**src/rtl/spram_arb_pkg.sv**
```systemverilog
// Shared encodings for the SPRAM arbiter: owner tags, FSM states, strobe constants.
package spram_arb_pkg;

    // Who owns the read data that returns from the SPRAM next cycle.
    typedef enum logic [1:0] {
        OWN_NONE = 2'd0,
        OWN_I    = 2'd1,
        OWN_D    = 2'd2,
        OWN_RMW  = 2'd3
    } owner_t;

    // IDLE arbitrates; RMW is the write-back half of a partial D write.
    typedef enum logic {
        ST_IDLE = 1'b0,
        ST_RMW  = 1'b1
    } state_t;

    // Port identity used for round-robin bookkeeping.
    typedef enum logic {
        PORT_I = 1'b0,
        PORT_D = 1'b1
    } port_t;

    localparam logic [3:0] STRB_FULL = 4'hF;
    localparam logic [3:0] STRB_NONE = 4'h0;

endpackage

```
**src/rtl/spram_arb_merge.sv**
```systemverilog
// Byte-lane merge for read-modify-write: strobed lanes come from the new
// write data, the remaining lanes keep the word just read from the SPRAM.
module spram_arb_merge
    import spram_arb_pkg::*;
(
    input  logic [3:0]  wstrb,
    input  logic [31:0] wdata,
    input  logic [31:0] rdata,
    output logic [31:0] merged
);

    // Select each byte lane independently from wdata or rdata.
    always_comb begin
        merged = rdata;
        for (int b = 0; b < 4; b++) begin
            if (wstrb[b]) begin
                merged[8*b +: 8] = wdata[8*b +: 8];
            end
        end
    end

endmodule

```
**src/rtl/spram_arb.sv**
```systemverilog
// Arbiter sharing one single-port 32-bit SPRAM between the instruction-fetch
// port (read-only) and the data port (read/write with byte strobes). Partial
// data writes become a read followed by a merged full-word write.
// Optional build macro: SPRAM_ARB_DPRIO_EN -- fixed priority, data port always
// wins over fetch; otherwise the two ports are served round-robin.
module spram_arb
    import spram_arb_pkg::*;
#(
    parameter int ADDR_W = 15,
    parameter int DATA_W = 32
) (
    input  logic              clk,
    input  logic              rst_n,

    input  logic              i_req,
    input  logic [ADDR_W-1:0] i_addr,
    output logic              i_gnt,
    output logic              i_valid,
    output logic [DATA_W-1:0] i_rdata,

    input  logic              d_req,
    input  logic              d_we,
    input  logic [3:0]        d_wstrb,
    input  logic [ADDR_W-1:0] d_addr,
    input  logic [DATA_W-1:0] d_wdata,
    output logic              d_gnt,
    output logic              d_valid,
    output logic [DATA_W-1:0] d_rdata,

    output logic              mem_rd_en,
    output logic              mem_wr_en,
    output logic [ADDR_W-1:0] mem_addr,
    output logic [DATA_W-1:0] mem_wr_data,
    input  logic [DATA_W-1:0] mem_rd_data,
    input  logic              mem_rd_valid
);

    state_t            state, state_next;
    owner_t            owner, owner_next;
    port_t             rr_last;
    logic [ADDR_W-1:0] rmw_addr;
    logic [DATA_W-1:0] rmw_wdata;
    logic [3:0]        rmw_wstrb;
    logic              rmw_load;
    logic              i_win, d_win;
    logic [DATA_W-1:0] merged;

    spram_arb_merge u_merge (
        .wstrb  (rmw_wstrb),
        .wdata  (rmw_wdata),
        .rdata  (mem_rd_data),
        .merged (merged)
    );

    // Pick at most one winner per cycle; only IDLE grants, nothing while in reset.
    always_comb begin
        // NOTE: every combinational output gets a default first so no path leaves it unassigned (no latches).
        i_win = 1'b0;
        d_win = 1'b0;
        if (rst_n && state == ST_IDLE) begin
`ifdef SPRAM_ARB_DPRIO_EN
            d_win = d_req;
            i_win = i_req && !d_req;
`else
            if (i_req && d_req) begin
                i_win = (rr_last == PORT_D);
                d_win = (rr_last == PORT_I);
            end else begin
                i_win = i_req;
                d_win = d_req;
            end
`endif
        end
    end

    assign i_gnt = i_win;
    assign d_gnt = d_win;

    // Next-state and SPRAM command decode for the granted access or the RMW write-back.
    always_comb begin
        state_next  = state;
        owner_next  = OWN_NONE;
        rmw_load    = 1'b0;
        mem_rd_en   = 1'b0;
        mem_wr_en   = 1'b0;
        mem_addr    = '0;
        mem_wr_data = '0;
        if (rst_n) begin
            unique case (state)
                ST_IDLE: begin
                    if (i_win) begin
                        mem_rd_en  = 1'b1;
                        mem_addr   = i_addr;
                        owner_next = OWN_I;
                    end else if (d_win) begin
                        if (!d_we) begin
                            mem_rd_en  = 1'b1;
                            mem_addr   = d_addr;
                            owner_next = OWN_D;
                        end else if (d_wstrb == STRB_FULL) begin
                            mem_wr_en   = 1'b1;
                            mem_addr    = d_addr;
                            mem_wr_data = d_wdata;
                        end else if (d_wstrb != STRB_NONE) begin
                            // Partial write: fetch the old word, merge next cycle.
                            mem_rd_en  = 1'b1;
                            mem_addr   = d_addr;
                            owner_next = OWN_RMW;
                            rmw_load   = 1'b1;
                            state_next = ST_RMW;
                        end
                        // Empty strobe: grant only, no SPRAM access.
                    end
                end
                ST_RMW: begin
                    mem_wr_en   = 1'b1;
                    mem_addr    = rmw_addr;
                    mem_wr_data = merged;
                    state_next  = ST_IDLE;
                end
                default: state_next = ST_IDLE;
            endcase
        end
    end

    // Route returning read data to whichever port issued the read last cycle.
    always_comb begin
        i_valid = rst_n && mem_rd_valid && (owner == OWN_I);
        d_valid = rst_n && mem_rd_valid && (owner == OWN_D);
        i_rdata = i_valid ? mem_rd_data : '0;
        d_rdata = d_valid ? mem_rd_data : '0;
    end

    // State, ownership, round-robin pointer and latched RMW request.
    always_ff @(posedge clk) begin
        // NOTE: sequential state uses non-blocking assignments so every register samples pre-edge values.
        if (!rst_n) begin
            state     <= ST_IDLE;
            owner     <= OWN_NONE;
            rr_last   <= PORT_D;
            // NOTE: the RMW registers are cleared too, so a write cut short by reset leaves nothing stale behind.
            rmw_addr  <= '0;
            rmw_wdata <= '0;
            rmw_wstrb <= '0;
        end else begin
            state <= state_next;
            owner <= owner_next;
            if (i_win) begin
                rr_last <= PORT_I;
            end else if (d_win) begin
                rr_last <= PORT_D;
            end
            if (rmw_load) begin
                rmw_addr  <= d_addr;
                rmw_wdata <= d_wdata;
                rmw_wstrb <= d_wstrb;
            end
        end
    end

endmodule

```
**config.mk**
```make
export PLATFORM = ihp-sg13g2
export DESIGN_NAME = spram_arb
export DESIGN_NICKNAME = d
export VERILOG_FILES = /design/src/rtl/spram_arb_pkg.sv /design/src/rtl/spram_arb_merge.sv /design/src/rtl/spram_arb.sv
export SDC_FILE = /design/constraint.sdc
export NUM_CORES = 1
export LEC_CHECK = 0
export ABC_AREA = 1
export BUFFER_PORTS_ARGS = -buffer_cell sg13g2_buf_2
export CAP_MARGIN = 20
export CELL_PAD_IN_SITES_DETAIL_PLACEMENT = 1
export CELL_PAD_IN_SITES_GLOBAL_PLACEMENT = 1
export CORE_MARGIN = 20
export CORE_UTILIZATION = 37
export DETAILED_ROUTE_END_ITERATION = 8
export HOLD_SLACK_MARGIN = 0.1
export PLACE_DENSITY = 0.87
export SLEW_MARGIN = 15
export SYNTH_ARGS = -nofsm -noshare
export SYNTH_HDL_FRONTEND = slang
export SYNTH_SLANG_ARGS = --single-unit
```
**constraint.sdc**
```tcl
create_clock -name clk -period 1.43 [get_ports clk]
set_input_delay 0 -clock clk [delete_from_list [all_inputs] [get_ports clk]]
set_output_delay 0 -clock clk [all_outputs]
set_load 0.005 [all_outputs]
```
==> results of run 1 <==
worst max-delay path by stage:
stage / slack [ns] / to / depth (start not counted) / from
6_report: 0.14 / mem_wr_data[16] / 8 / rr_last
3_3_place_gp: 0.23 / mem_wr_data[16] / 8 / state
2_1_floorplan: 0.43 / rmw_wstrb[0] / 10 / state
3_5_place_dp: 0.17 / rmw_wdata[19] / 8 / state
5_1_grt: 0.03 / mem_addr[0] / 7 / state
4_1_cts: 0.03 / mem_wr_data[15] / 9 / state
power groups by stage:
stage	combinational [mW]	sequential (mW)	clock, mW
after CTS	0.668	2.19	0.859
after global routing	0.742	2.19	0.910
after detailed placement	0.633	2.21	0
after floorplan	0.394	2.20	0
after global placement	0.614	2.21	0
final	0.669	2.19	0.841
cell families (layout without fill, tap and decap cells):
logic type             after synthesis  count (layout)  synth area share (%)
other                                1              55                0.0838
flip-flops                          55              55                  31.1
AND/OR/NAND/NOR                    359             359                  38.1
buffers and inverters              198             476                  17.4
AO/OA/AOI/OAI                      127             127                  13.3
area by class of cell:
| cell class | count | area [sq um] |
|---|---|---|
| Multi-Input combinational cell | 486 | 4460 |
| Timing Repair Buffer | 328 | 3020 |
| Fill cell | 1819 | 10900 |
| Clock buffer | 9 | 212 |
| Tie cell | 55 | 399 |
| Clock inverter | 1 | 5.44 |
| Inverter | 138 | 764 |
| Sequential cell | 55 | 2700 |
sequential cells by signal, indices dropped and copies added, names as in the netlist:
| signal | flops |
|---|---|
| rmw_wdata | 32 |
| rmw_addr | 15 |
| rmw_wstrb | 4 |
| owner | 2 |
| rr_last | 1 |
| state | 1 |
cells in the mapped netlist, drive strengths merged:
| cell | n | area, sq um |
|---|---|---|
| inv | 138 | 764 |
| nand2 | 113 | 943 |
| nand3 | 100 | 907 |
| a21oi | 95 | 862 |
| nor2 | 71 | 515 |
| buf | 60 | 744 |
| dfrbpq | 55 | 2690 |
| nor2b | 52 | 639 |
| o21ai | 32 | 290 |
| nand2b | 19 | 249 |
| nor3 | 4 | 50.8 |
| tiehi | 1 | 7.26 |
per-stage QoR:
stage	worst slack [ns]	instance area, sq um	power [mW]
after detailed placement	0.170	11000	2.84
after global placement	0.235	11000	2.82
final	0.137	11600	3.70
after floorplan	0.428	9060	2.59
after CTS	0.0328	11500	3.71
after global routing	0.0271	11600	3.84
what timing repair did:
action	4_1_cts	5_1_grt
gates resized for setup	2	5
setup buffers	0	0
cloned	0	0
hold buffers	18	0
endpoints found under the hold margin	18	0
endpoints found under the setup margin	9	23
worst max-delay path, delay by kind of cell (launching register included):
kind	cells	cell delay (ns)
AO/OA/AOI/OAI	1	0.09
buffers and inverters	3	0.45
AND/OR/NAND/NOR	4	0.38
flip-flops	1	0.19
per-layer routing:
metal	share of wire, %	routed length, um
Metal5	0	0
Metal4	1.3	343
Metal3	42	11100
Metal2	57	14900
==> reports/results.tsv, run 1 <==
stage	metric	value	unit
critical_path	worstPathCellList	nand2_1, nand2_1, nor2_2, buf_2, buf_1, nand3_1, a21oi_1, buf_2	
placement	gp_congestion	0.561	
final_layout	finalNonFillerCells	1072	
detailed_routing	drt_iter0_drc	207	
synthesis	netlist_area	8670	sq um
min_path	hold_class	in -> reg	
min_path	min-delay-start	d_wdata[22]	
detailed_routing	dr.pass1.iters	4	
min_path	min_to	rmw_wdata[22]	
detailed_routing	num_vias	5375	
placement	io_buffers	220	
outcome	outcome	finished clean	
detailed_routing	viasPerCell	5.01	
clock_network	clock-sinks	55	
detailed_routing	detail_route.wirelength	26300	um
floorplan	die_area	37300	sq um
placement	dpl.hpwl	22100	um
sta	slew_headroom	86.7	%
synthesis	ys_seq_area_share	31.1	%
clock_network	cts_root_buffer	buf_8	
grt	grt_pass1_vias	5776	
sta	period_minus_slack	1.29	ns
synthesis	synth_cell_type_count	21	
clock_network	numCtsBuffers	9	
grt	metal3_usage	14.1	%
sta	finalHoldViolCount	0	
clock_network	cts_tree	built	
power	power.switching	741	uW
critical_path	path_class	reg -> out	
critical_path	cp.required	1.43	ns
sta	fmax	774	MHz
power	power_density	320	nW/um^2
critical_path	reg2reg_slack	0.21	ns
sta	drv_fanout	0	
floorplan	die_h	193	um
grt	use_metal2	24.0	%
power	peakVddDrop	6120	uV
final_layout	final_nets	1177	
critical_path	cp.arrival	1.29	ns
grt	grt.busiest_layer	Metal2	
critical_path	worst_path_max_delay_cell	dfrbpq_1	
power	clkPwrFrac	22.7	%
floorplan	io_pins	221	
grt	antenna_found_initial	0	
power	swShare	20.0	%
sta	setup_violations	0	
sta	rsz0062_at_grt	false	
sta	timing.hold.ws	0.108	ns
synthesis	synth_warnings	1	
critical_path	cp-end-kind	output port	
sta	slew_viol_final	0	
placement	placedCellCount	1044	
critical_path	r2r_cells	8	
synthesis	synth.ff_latch_count	55	
floorplan	core_region_area	22500	sq um
power	comb_power_share	18.1	%
final_layout	diodes	0	
final_layout	final_core_util	51.4	%
sta	worstMarginPinSlew	0.333	ns
critical_path	critPathMaxFanout	8	
floorplan	row_count	39	
clock_network	clk_latency	0.18	ns
grt	grt_remaining_overflow	0	
min_path	whs_path_depth	5	
power	power_frac_seq	59.2	%
detailed_routing	wl_per_cell	24.5	um
sta	finalSetupTns	0	ns
critical_path	setup.worst_path.start_class	flip-flop	
grt	grt_pass1_wl	39700	um
clock_network	clkTransAtPathRegs	0.03	ns
clock_network	htreeDepth	3	
detailed_routing	detail-route-antenna-nets	0	
final_layout	syn_to_final_growth	33.4	%
synthesis	synth_cells	740	
power	power.leakage	620	nW
final_layout	layout_commonest_cell	buf_2	
final_layout	drive_gt1_share	32.4	%
critical_path	max_stage_delay	0.19	ns
synthesis	syn_avg_cell_area	11.7	sq um
critical_path	reg2reg_to	rmw_wdata[14]	
grt	grt_use_total	9.24	%
critical_path	r2r-start	state	
floorplan	fp.dieW	193	um
detailed_routing	post-route-drc-count	0	
flow_run	drv_cap	0	
floorplan	initial_utilization	38.5	%
clock_network	cts_buffer_depth	2	
grt	metal4_usage	0	%
final_layout	final_cell_mix	233 x buf_2, 138 x inv_1, 100 x nand3_1	
sta	fin_crit_sh	90.4	%
power	internal_power	2.96	mW
grt	grt_max_degree	9	
floorplan	taps	0	
sta	fin_skew	0.00432	ns
Note: power is estimated with default switching activity, not from simulation.
==> run 2, diff against run 1 <==
Settings changed: CAP_MARGIN 20 to not set, CORE_MARGIN 20 to not set.
==> reports/results.tsv, run 2 (synthesis gave the netlist of run 1 again) <==
stage	metric	value	unit	change
power	swShare	20.3	%	+0.24 points
critical_path	cp.arrival	1.30	ns	about the same
detailed_routing	wl_per_cell	24.3	um	-0.82%
critical_path	reg2reg_to	rmw_wdata[10]		
detailed_routing	drt_iter0_drc	273		+32%
sta	finalHoldViolCount	0		unchanged
floorplan	die_area	35400	sq um	-5.1%
final_layout	syn_to_final_growth	32.1	%	
final_layout	drive_gt1_share	32.0	%	-0.38 points
clock_network	htreeDepth	3		unchanged
min_path	whs_path_depth	5		unchanged
clock_network	cts_buffer_depth	2		unchanged
critical_path	cp.required	1.43	ns	about the same
sta	worstMarginPinSlew	0.271	ns	-0.0619 ns
grt	grt_pass1_wl	40100	um	+0.94%
detailed_routing	detail-route-antenna-nets	0		unchanged
placement	io_buffers	220		unchanged
final_layout	reg_top3	rmw_wdata: 32 flops, rmw_addr: 15 flops, rmw_wstrb: 4 flops		
floorplan	fp.dieW	188	um	-2.6%
sta	rsz0062_at_grt	false		
final_layout	fill_cells	1855		+2.0%
critical_path	path_class	in -> out		
final_layout	diodes	0		unchanged
clock_network	cts_root_buffer	buf_8		
grt	antenna_found_initial	0		unchanged
floorplan	die_h	188	um	-2.6%
sta	drv_fanout	0		unchanged
placement	gp_congestion	0.569		+1.6%
detailed_routing	detail_route.wirelength	25900	um	-1.4%
clock_network	clkTransAtPathRegs	0.03	ns	about the same
sta	fin_crit_sh	90.9	%	+0.49 points
detailed_routing	num_vias	5409		+0.63%
detailed_routing	post-route-drc-count	0		unchanged
detailed_routing	viasPerCell	5.07		+1.2%
power	power.switching	749	uW	+1.2%
power	internal_power	2.95	mW	-0.34%
critical_path	setup.worst_path.start_class	input pin		
grt	grt_pass1_vias	5834		+1.0%
final_layout	regMostFlops	rmw_wdata		
grt	grt_max_degree	9		unchanged
power	power_frac_seq	59.2	%	about the same
min_path	hold_class	in -> reg		
sta	period_minus_slack	1.30	ns	+0.00702 ns
power	power_density	323	nW/um^2	+0.92%
sta	setup_slack	0.130	ns	-0.00702 ns
floorplan	taps	0		unchanged
detailed_routing	dr.pass1.iters	4		unchanged
grt	grt_remaining_overflow	0		unchanged
floorplan	core_region_area	23100	sq um	+2.6%
floorplan	initial_utilization	37.5	%	-0.96 points
final_layout	final_cell_mix	232 x buf_2, 138 x inv_1, 100 x nand3_1		
power	peakVddDrop	5720	uV	-6.4%
floorplan	row_count	40		+2.6%
power	finalPower	3.70	mW	about the same
power	clkPwrFrac	23.0	%	+0.3 points
grt	grt_use_total	9.63	%	+0.39 points
critical_path	r2r-start	state		
outcome	outcome	finished clean		
placement	placedCellCount	1041		-0.29%
clock_network	clk_latency	0.18	ns	about the same
clock_network	cts_tree	built		
final_layout	layout_commonest_cell	buf_2		
critical_path	cp-end-kind	output port		
final_layout	largest_reg_flops	32		unchanged
min_path	min_to	rmw_wdata[25]		
flow_run	drv_cap	0		unchanged
critical_path	r2r_cells	9		+1
sta	finalSetupTns	0	ns	unchanged
sta	slew_viol_final	0		unchanged
sta	slew_headroom	89.2	%	+2.5 points
final_layout	final_nets	1171		-0.51%
power	power.leakage	667	nW	+7.6%
clock_network	numCtsBuffers	9		unchanged
placement	dpl.hpwl	21600	um	-2.0%
clock_network	clock-sinks	55		unchanged
floorplan	io_pins	221		unchanged
placement	dp_slack	0.0844	ns	-0.0857 ns
critical_path	reg2reg_slack	0.14	ns	-0.07 ns
sta	fin_skew	0.00362	ns	-0.000704 ns
clock_network	cts_setup_buffers	0		unchanged
final_layout	finalNonFillerCells	1066		-0.56%
sta	fmax	769	MHz	-0.54%
sta	setup_violations	0		unchanged
power	comb_power_share	17.9	%	-0.2 points
critical_path	critPathMaxFanout	8		unchanged
min_path	min-delay-start	d_wdata[25]		
run 2: worst max-delay path, cell delays in order:
cell and delay, ns:
dlygate4sd3_1 0.36, buf_2 0.08, inv_1 0.07, nor3_2 0.13
buf_1 0.21, buf_2 0.18, nand3_1 0.09, a21oi_1 0.09
buf_2 0.10
run 2: power by group through the flow:
stage,Clock (mW),Combinational [mW],Sequential (mW)
final,0.849,0.660,2.19
after detailed placement,0,0.626,2.21
after floorplan,0,0.394,2.20
after CTS,0.873,0.656,2.19
after global placement,0,0.609,2.21
after global routing,0.929,0.730,2.19
run 2: how the worst max path moves through the flow:
stage               startpoint              end  depth (start not counted)
finish                    d_we  mem_wr_data[16]                          9
global route             state    rmw_wdata[13]                          9
CTS                      state  mem_wr_data[16]                          8
detailed placement       state    rmw_wdata[13]                          9
global placement         state    rmw_wdata[19]                          9
floorplan                state     rmw_wstrb[0]                         10
run 2: cell type report:
class | instances | area (sq um) | area share, %
Clock inverter | 1 | 5.44 | 0.0476
Inverter | 138 | 764 | 6.67
Timing Repair Buffer | 322 | 2920 | 25.5
Sequential cell | 55 | 2690 | 23.5
Clock buffer | 9 | 212 | 1.85
Multi-Input combinational cell | 486 | 4460 | 38.9
Tie cell | 55 | 399 | 3.49
run 2: routing by layer:
metal	GRT usage [%]	wire, um	share of wire [%]	vias up
Metal1	-	-	-	2915
Metal2	24.9	14300	55	2395
Metal3	14.5	10900	42	99
Metal4	0.402	699	2.7	0
Metal5	0	0	0	-
run 2: through the flow:
stage,cell area [sq um],hold slack [ns],util (%)
CTS,11400,0.100,49.5
detailed placement,11000,0.213,47.5
finish,11400,0.108,49.6
floorplan,9060,0.0674,-
global placement,11000,0.209,47.5
global route,11400,0.113,49.6
run 2: repair_timing:
action / 4_1_cts / 5_1_grt
hold endpoints to repair: 15 / 0
hold buffers: 15 / 0
endpoints found under the setup margin: 0 / 24
gates resized for setup: 0 / 8
